### src/rtl/game_player.sv
// game_player: initiator-side driver for a game-state block. Accepts a
// command (seed, counter mode), loads it into the game-state instance,
// watches the game until it ends, times out or is aborted, and returns
// a result record over a valid/ready handshake.
module game_player #(
  parameter int unsigned COUNTER_SIZE = 4,
  parameter int unsigned MAX_CYCLES   = 1000
) (
  input  logic                    clk,
  input  logic                    reset,
  // command channel
  input  logic                    cmd_valid,
  output logic                    cmd_ready,
  input  logic [COUNTER_SIZE-1:0] cmd_seed,
  input  logic [1:0]              cmd_mode,
  input  logic                    abort,
  // towards game-state
  output logic                    INIT,
  output logic [COUNTER_SIZE-1:0] i_value,
  output logic [1:0]              control,
  // from game-state
  input  logic                    win,
  input  logic                    los,
  input  logic                    gameover,
  input  logic [1:0]              who,
  // result channel
  output logic                    res_valid,
  input  logic                    res_ready,
  output logic [1:0]              res_who,
  output logic                    res_timeout,
  output logic [4:0]              res_wins,
  output logic [4:0]              res_losses,
  output logic [15:0]             res_cycles,
  output logic                    busy
);

  typedef enum logic [1:0] {
    S_IDLE = 2'd0,
    S_LOAD = 2'd1,
    S_RUN  = 2'd2,
    S_DONE = 2'd3
  } state_t;

  localparam logic [15:0] BUDGET  = 16'(MAX_CYCLES);
  localparam logic [4:0]  TALLY_MAX = 5'd31;

  state_t      state;
  state_t      state_next;
  logic        cmd_accept;
  logic        budget_hit;
  logic [15:0] cycles_inc;

  // Handshake decodes come straight off the state register; reset masks
  // them so nothing is offered while reset is held.
  assign cmd_ready = (state == S_IDLE) && !reset;
  assign busy      = ((state == S_LOAD) || (state == S_RUN)) && !reset;

  // Next-state logic; RUN exits in priority order abort, gameover, budget.
  always_comb begin
    // NOTE: every signal written here gets a default first so no path
    // leaves it unassigned, which would otherwise infer a latch.
    state_next = state;
    cmd_accept = 1'b0;
    cycles_inc = res_cycles + 16'd1;
    budget_hit = (cycles_inc == BUDGET);
    unique case (state)
      S_IDLE: begin
        if (cmd_valid && cmd_ready) begin
          cmd_accept = 1'b1;
          state_next = S_LOAD;
        end
      end
      S_LOAD: state_next = S_RUN;
      S_RUN: begin
        if (abort)           state_next = S_IDLE;
        else if (gameover)   state_next = S_DONE;
        else if (budget_hit) state_next = S_DONE;
      end
      S_DONE: begin
        if (res_ready) state_next = S_IDLE;
      end
      default: state_next = S_IDLE;
    endcase
  end

  // State register.
  always_ff @(posedge clk) begin
    // NOTE: sequential state uses non-blocking assignments so every
    // register samples pre-edge values regardless of statement order.
    if (reset) state <= S_IDLE;
    else       state <= state_next;
  end

  // Registered outputs: load interface, tallies and result record.
  always_ff @(posedge clk) begin
    // NOTE: every register here is a control/result flop, so all of them
    // take the reset value; there is no storage array to leave unreset.
    if (reset) begin
      INIT        <= 1'b0;
      i_value     <= '0;
      control     <= 2'b00;
      res_valid   <= 1'b0;
      res_who     <= 2'b00;
      res_timeout <= 1'b0;
      res_wins    <= '0;
      res_losses  <= '0;
      res_cycles  <= '0;
    end else begin
      // INIT is high exactly for the LOAD cycle that follows an accept.
      INIT      <= cmd_accept;
      res_valid <= (state_next == S_DONE);

      if (cmd_accept) begin
        i_value     <= cmd_seed;
        control     <= cmd_mode;
        res_who     <= 2'b00;
        res_timeout <= 1'b0;
        res_wins    <= '0;
        res_losses  <= '0;
        res_cycles  <= '0;
      end

      if (state == S_RUN) begin
        // The terminating cycle is counted like any other RUN cycle.
        res_cycles <= cycles_inc;
        if (win && (res_wins != TALLY_MAX))   res_wins   <= res_wins + 5'd1;
        if (los && (res_losses != TALLY_MAX)) res_losses <= res_losses + 5'd1;
        if (!abort) begin
          if (gameover) begin
            // who is captured raw, including the 00/11 codes.
            res_who     <= who;
            res_timeout <= 1'b0;
          end else if (budget_hit) begin
            res_who     <= 2'b00;
            res_timeout <= 1'b1;
          end
        end
      end
    end
  end

endmodule

### config.mk
export PLATFORM = asap7
export DESIGN_NAME = game_player
export DESIGN_NICKNAME = d
export VERILOG_FILES = /design/src/rtl/game_player.sv
export SDC_FILE = /design/constraint.sdc
export NUM_CORES = 1
export LEC_CHECK = 0
export ABC_CLOCK_PERIOD_IN_PS = 340
export BUFFER_PORTS_ARGS = -buffer_cell BUFx4_ASAP7_75t_R
export CELL_PAD_IN_SITES_DETAIL_PLACEMENT = 1
export CELL_PAD_IN_SITES_GLOBAL_PLACEMENT = 2
export CORE_ASPECT_RATIO = 2
export CORE_MARGIN = 0.75
export CORE_UTILIZATION = 34
export CORNER = TC
export DETAILED_ROUTE_END_ITERATION = 16
export PLACE_DENSITY = 0.91
export SLEW_MARGIN = 40
export SYNTH_ARGS = -nofsm -noshare
export SYNTH_HDL_FRONTEND = slang
export SYNTH_SLANG_ARGS = --single-unit
### constraint.sdc
# times in ps, capacitances in fF
create_clock -name clk -period 340 [get_ports clk]
set_input_delay 0 -clock clk [delete_from_list [all_inputs] [get_ports clk]]
set_output_delay 0 -clock clk [all_outputs]
set_load 5 [all_outputs]
==> flow_summary.json, run 1 <==
{
  "grt_max_degree": 28,
  "overflow": 0,
  "grt_usage": 0.0780,
  "synth.distinct_cells": 31,
  "syn_area_per_cell_sq_um": 0.117,
  "worst_slack_ps": 10.3,
  "worst_pin_slew_ps": 106,
  "yosysSeqAreaShare": 0.359,
  "syn_to_final_growth_pct": 37.5,
  "antenna_left": 0,
  "period_share": 0.970,
  "dr_wl_m3_um": 436,
  "clk_path_buf_depth": 2,
  "wl_m2_um": 248,
  "outcome": "finished, final reports clean",
  "drc_errors": 0,
  "syn_inst": 270,
  "timing.rr.end": "res_timeout",
  "min_to": "i_value[2]",
  "routedWlPerCell_um": 1.67,
  "cp-start-kind": "flip-flop",
  "numPortBuffers": 54,
  "clk_pin_slew_ps": 26,
  "period_needed_ps": 330,
  "cts_tree": "done",
  "vdd_drop_max_mv": 2.87,
  "cts_sinks": 39,
  "cts_buffers": 5,
  "reg2regPathDepth": 6,
  "rsz0062_at_grt": "false",
  "vias": 2586,
  "drtIter0Drc": 53,
  "die_w_um": 8.33,
  "syn_nets": 286,
  "route.m4.wl_um": 37,
  "layout-drive-gt1-share": 0.402,
  "core_area_sq_um": 91.9,
  "dieArea_sq_um": 126,
  "hold_path.class": "in -> reg",
  "ys_seq_elements": 39,
  "powerDensity_nw_per_um2": 7470,
  "htreeDepth": 2,
  "dpl.hpwl_um": 588,
  "hp-start": "cmd_seed[2]",
  "min_path_cells": 4,
  "slew_violations": 0,
  "arrival_ps": 371,
  "ctsRootBufferMaster": "BUFx4",
  "gp_congestion": 0.593,
  "end_kind": "flip-flop",
  "grt_pass1_wl_mm": 1.21,
  "drv_cap": 0,
  "initial_core_util": 0.345,
  "fin_nets": 373,
  "worstSetupPathType": "reg -> reg",
  "dr.pass1.iters": 2,
  "max_slew_margin": 0.667,
  "setup_tns_ps": 0,
  "hold_viol_final": 0,
  "worstPathRequired_ps": 381,
  "cp_max_fo": 8,
  "via_per_inst": 5.65,
  "die_h_um": 15.2,
  "power.leakage_nw": 45.4,
  "r2r-start": "res_cycles[3]",
  "cts.repair.resized": 0,
  "yosys_warnings": 1,
  "ioPinCount": 55,
  "grt_pass1_vias": 2640,
  "antenna_cells": 0,
  "place_ws_ps": 21.4,
  "clk_latency_ps": 57,
  "final.setup_skew_ps": 3.83,
  "finalSetupViolCount": 0,
  "fmax_mhz": 3030,
  "wl_um": 763,
  "num_rows": 50,
  "n_fill_cell": 657,
  "rrSetupSlack_ps": 10,
  "syn_area_sq_um": 31.7
}
[registers in the layout (all words and copies together), names as in the netlist]
signal,flops
i_value,4
res_wins,5
state,2
res_timeout,1
res_cycles,16
res_valid,1
res_losses,5
res_who,2
INIT,1
control,2
[stage by stage]
stage,power [W],std cells,utilization,hold WS (ps),area [sq um]
after floorplan,0.000169,270,-,4.11,31.7
after global placement,0.000180,425,0.437,31.7,40.1
after detailed placement,0.000180,425,0.437,32.7,40.1
after CTS,0.000327,456,0.473,0.459,43.4
after global routing,0.000334,458,0.474,0.913,43.6
final,0.000325,458,0.474,3.94,43.6
[cells in the mapped netlist]
library cell	instances	area, sq um
INVx2	1	0.0583
AOI21x1	13	1.52
NOR2x1	18	1.57
OA31x2	1	0.219
XNOR2x2	6	0.962
AND2x2	3	0.262
NOR3x1	1	0.160
AO32x1	2	0.233
NAND3x1	1	0.160
OAI21x1	3	0.350
BUFx2	8	0.583
AND3x1	7	0.612
OR3x1	30	2.62
AO21x1	22	1.92
OR4x2	3	0.350
AND4x2	1	0.117
XNOR2x1	1	0.175
OR4x1	5	0.510
AOI221x1	1	0.204
NAND2x1	11	0.962
OR2x2	7	0.612
DFFHQNx1	39	11.4
INVx1	51	2.23
OR2x4	1	0.117
AOI211x1	1	0.175
BUFx6f	3	0.437
OA21x2	17	1.74
BUFx3	1	0.0875
OR5x1	5	0.583
AND4x1	3	0.306
OA211x2	4	0.467
[final cells by class]
class,count,area [sq um],share of cell area
clock buffer,8,1.59,0.0365
inverter,52,2.29,0.0526
multi-input combinational,167,16.9,0.388
sequential,39,11.4,0.261
tap,100,2.92,0.0670
timing repair buffer,92,8.47,0.195
[power by group]
| part | total [W] | switching [W] | internal (W) |
|---|---|---|---|
| combinational | 0.0000386 | 0.0000201 | 0.0000184 |
| clock | 0.000147 | 0.0000495 | 0.0000972 |
| sequential | 0.000140 | 0.00000185 | 0.000138 |
| total | 0.000325 | 0.0000714 | 0.000254 |
[per-layer routing]
metal / share of wire / global-route usage / vias to the layer above
M1: - / - / 1072
M2: 0.33 / 0.129 / 1366
M3: 0.57 / 0.187 / 105
M4: 0.048 / 0.0181 / 43
M5: 0.054 / 0.0395 / 0
M6: 0 / 0 / 0
M7: 0 / 0 / -
[kinds of logic (layout without fill, tap and decap cells)]
| group | Yosys count | in the layout | share of synthesized area |
|---|---|---|---|
| compound gates | 64 | 64 | 0.215 |
| xor+xnor | 7 | 7 | 0.0359 |
| buf+inv | 64 | 152 | 0.107 |
| flops | 39 | 39 | 0.359 |
| simple gates | 96 | 96 | 0.283 |
[layout by cell type (no fill, tap or decap)]
master,instances
OA31x2,1
BUFx3,13
OR4x2,3
INVx2,1
XNOR2x2,6
AO21x1,22
BUFx10,1
INVx1,51
NAND3x1,1
AND4x2,1
NAND2x1,11
BUFx24,2
XNOR2x1,1
NOR3x1,1
OR2x2,7
OA21x2,17
DFFHQNx1,39
AOI221x1,1
BUFx4,59
OR4x1,5
AND2x2,3
OR3x1,30
OR5x1,5
AOI211x1,1
AO32x1,2
AND3x1,7
AND4x1,3
OAI21x1,3
AOI21x1,13
OR2x4,1
NOR2x1,18
BUFx2,25
OA211x2,4
[critical path: stages (launching register included)]
cell	delay [ps]
DFFHQNx1	67
OR3x1	60
OR4x2	58
XNOR2x1	29
OR5x1	49
OR3x1	34
AOI221x1	15
[worst max path at each step]
| stage | startpoint | endpoint | slack [ps] | cells after the start |
|---|---|---|---|---|
| after floorplan | res_cycles[0] | res_timeout | 11 | 7 |
| after global placement | res_cycles[3] | res_timeout | 26 | 6 |
| after detailed placement | res_cycles[3] | res_who[0] | 21 | 6 |
| after CTS | res_cycles[3] | res_timeout | 13 | 6 |
| after global routing | res_cycles[3] | res_timeout | 4 | 6 |
| final | res_cycles[3] | res_timeout | 10 | 6 |
[what timing repair did]
action | 4_1_cts | 5_1_grt
setup buffers | 0 | 0
hold endpoints to repair | 13 | 2
endpoints found under the setup margin | 0 | 0
hold buffers | 23 | 2
Note: power is estimated with default switching activity, not from simulation.
==> run 2, diff against run 1 <==
==> constraint.sdc (replaced) <==
# times in ps, capacitances in fF
create_clock -name clk -period 340 [get_ports clk]
set_input_delay 102 -clock clk [delete_from_list [all_inputs] [get_ports clk]]
set_output_delay 102 -clock clk [all_outputs]
set_load 5 [all_outputs]
==> flow_summary.json, run 2 (synthesis results as in run 1) <==
{
  "largestRegisters": "res_cycles x16, res_losses x5, res_wins x5",
  "reg2regPathDepth": 6,
  "cts_tree": "done",
  "worst_pin_slew_ps": 110,
  "final_cells": 436,
  "slowest_stage": "DFFHQNx1",
  "period_needed_ps": 332,
  "via_per_inst": 5.65,
  "drc_errors": 0,
  "ctsHoldBuffers": 0,
  "slew_violations": 0,
  "hp-start": "res_losses[4]",
  "dr.pass1.iters": 2,
  "worstPathRequired_ps": 238,
  "die_h_um": 15.2,
  "min_to": "res_losses[4]",
  "final.setup_skew_ps": 3.72,
  "vdd_drop_max_mv": 1.58,
  "cp-start-kind": "flip-flop",
  "ioPinCount": 55,
  "final_cell_area_sq_um": 41.4,
  "n_fill_cell": 649,
  "min_path_cells": 1,
  "dieArea_sq_um": 126,
  "dpl.hpwl_um": 573,
  "htreeDepth": 2,
  "fin_nets": 351,
  "final_common_cell": "BUFx4",
  "clk_latency_ps": 57,
  "hold_path.class": "reg -> reg",
  "hold_viol_final": 0,
  "largest_register_ffs": 16,
  "grt_pass1_vias": 2627,
  "vias": 2465,
  "fmax_mhz": 3010,
  "initial_core_util": 0.345,
  "layout-drive-gt1-share": 0.372,
  "grt_max_degree": 28,
  "finalSetupViolCount": 0,
  "worstSetupPathType": "reg -> out",
  "startpoint": "state[0]",
  "multi_input_area_sq_um": 16.9,
  "dp.cells": 427,
  "outcome": "finished, final reports clean",
  "period_share": 0.978,
  "cp_cell_sequence": "AND2x2, OA21x2, BUFx4",
  "overflow": 0,
  "setup_tns_ps": 0,
  "max_stage_delay_ps": 78,
  "timing.rr.end": "res_timeout",
  "drv_cap": 0,
  "max_slew_margin": 0.656,
  "gp_congestion": 0.573,
  "cts_buffers": 5,
  "largest_register": "res_cycles",
  "die_w_um": 8.33,
  "grt_pass1_wl_mm": 1.16,
  "powerDensity_nw_per_um2": 6480,
  "antenna_left": 0,
  "final_cell_mix": "BUFx4 (59), INVx1 (49), DFFHQNx1 (39)",
  "arrival_ps": 230,
  "grt_usage": 0.0743,
  "routedWlPerCell_um": 1.66,
  "rsz0062_at_grt": "false",
  "end_kind": "output pin",
  "clk_pin_slew_ps": 26,
  "cp_max_fo": 8,
  "r2r-start": "res_cycles[5]",
  "syn_to_final_growth_pct": 30.7,
  "finalPower_w": 0.000268,
  "rrSetupSlack_ps": 14,
  "placed_area_sq_um": 40.4,
  "clk_path_buf_depth": 2,
  "ctsRootBufferMaster": "BUFx4",
  "core_area_sq_um": 91.9,
  "cts_sinks": 39,
  "antenna_cells": 0,
  "num_rows": 50,
  "seqCellArea_sq_um": 11.4,
  "power.leakage_nw": 43.1,
  "numPortBuffers": 54,
  "wl_um": 725,
  "drtIter0Drc": 59
}
## run 2: cell types whose count changed in the layout (fill, tap and decap cells not counted)
cell	previous run	this run
INVx5	0	1
OR4x1	5	4
BUFx3	13	15
INVx2	1	3
OR4x2	3	4
BUFx2	25	0
INVx3	0	1
BUFx24	2	0
INVx1	51	49
BUFx6f	0	1
## run 2: worst max path at each step
stage                    endpoint  depth (start not counted)
CTS                          busy                          4
detailed placement     res_who[0]                          6
finish                       busy                          3
global route                 busy                          3
global placement      res_timeout                          6
floorplan           res_cycles[3]                          9
## run 2: worst max-delay path, delay by kind of cell, from the launching register on
kind,cells,cell delay (ps)
AO/OA/AOI/OAI,1,26
buffers and inverters,1,30
flip-flops,1,78
AND/OR/NAND/NOR,1,39
## run 2: final cells by class
type	instances	share of cell area
clock inverter	2	0.00423
timing repair buffer	70	0.168
tap	100	0.0704
inverter	52	0.0560
sequential	39	0.275
clock buffer	6	0.0173
multi-input combinational	167	0.409
## run 2: stage by stage
stage	hold WS, ps	setup WS [ps]	utilization
2_1_floorplan	54.8	6.17	-
3_3_place_gp	58.3	15.5	0.440
3_5_place_dp	57.3	11.2	0.440
4_1_cts	57.0	4.01	0.450
5_1_grt	59.0	0.435	0.451
6_report	57.1	7.60	0.451
## run 2: report_power, final
part	switching [W]	leakage, nW	internal (W)	total (W)
Sequential	0.00000183	8.58	0.000138	0.000140
Combinational	0.0000193	33.4	0.0000159	0.0000352
Clock	0.0000507	1.11	0.0000420	0.0000928
Total	0.0000719	43.1	0.000196	0.000268
## run 2: timing repair
action / 4_1_cts / 5_1_grt
endpoints found under the setup margin: 1 / 4
gates resized for setup: 1 / 1
setup buffers: 0 / 1
## run 2: per-layer routing
metal | share of wire | track usage | up-vias | wire length [um]
M1 | - | - | 1028 | -
M2 | 0.31 | 0.115 | 1322 | 227
M3 | 0.59 | 0.186 | 80 | 427
M4 | 0.047 | 0.0207 | 35 | 34
M5 | 0.050 | 0.0322 | 0 | 36
M6 | 0 | 0 | 0 | 0
M7 | 0 | 0 | - | 0
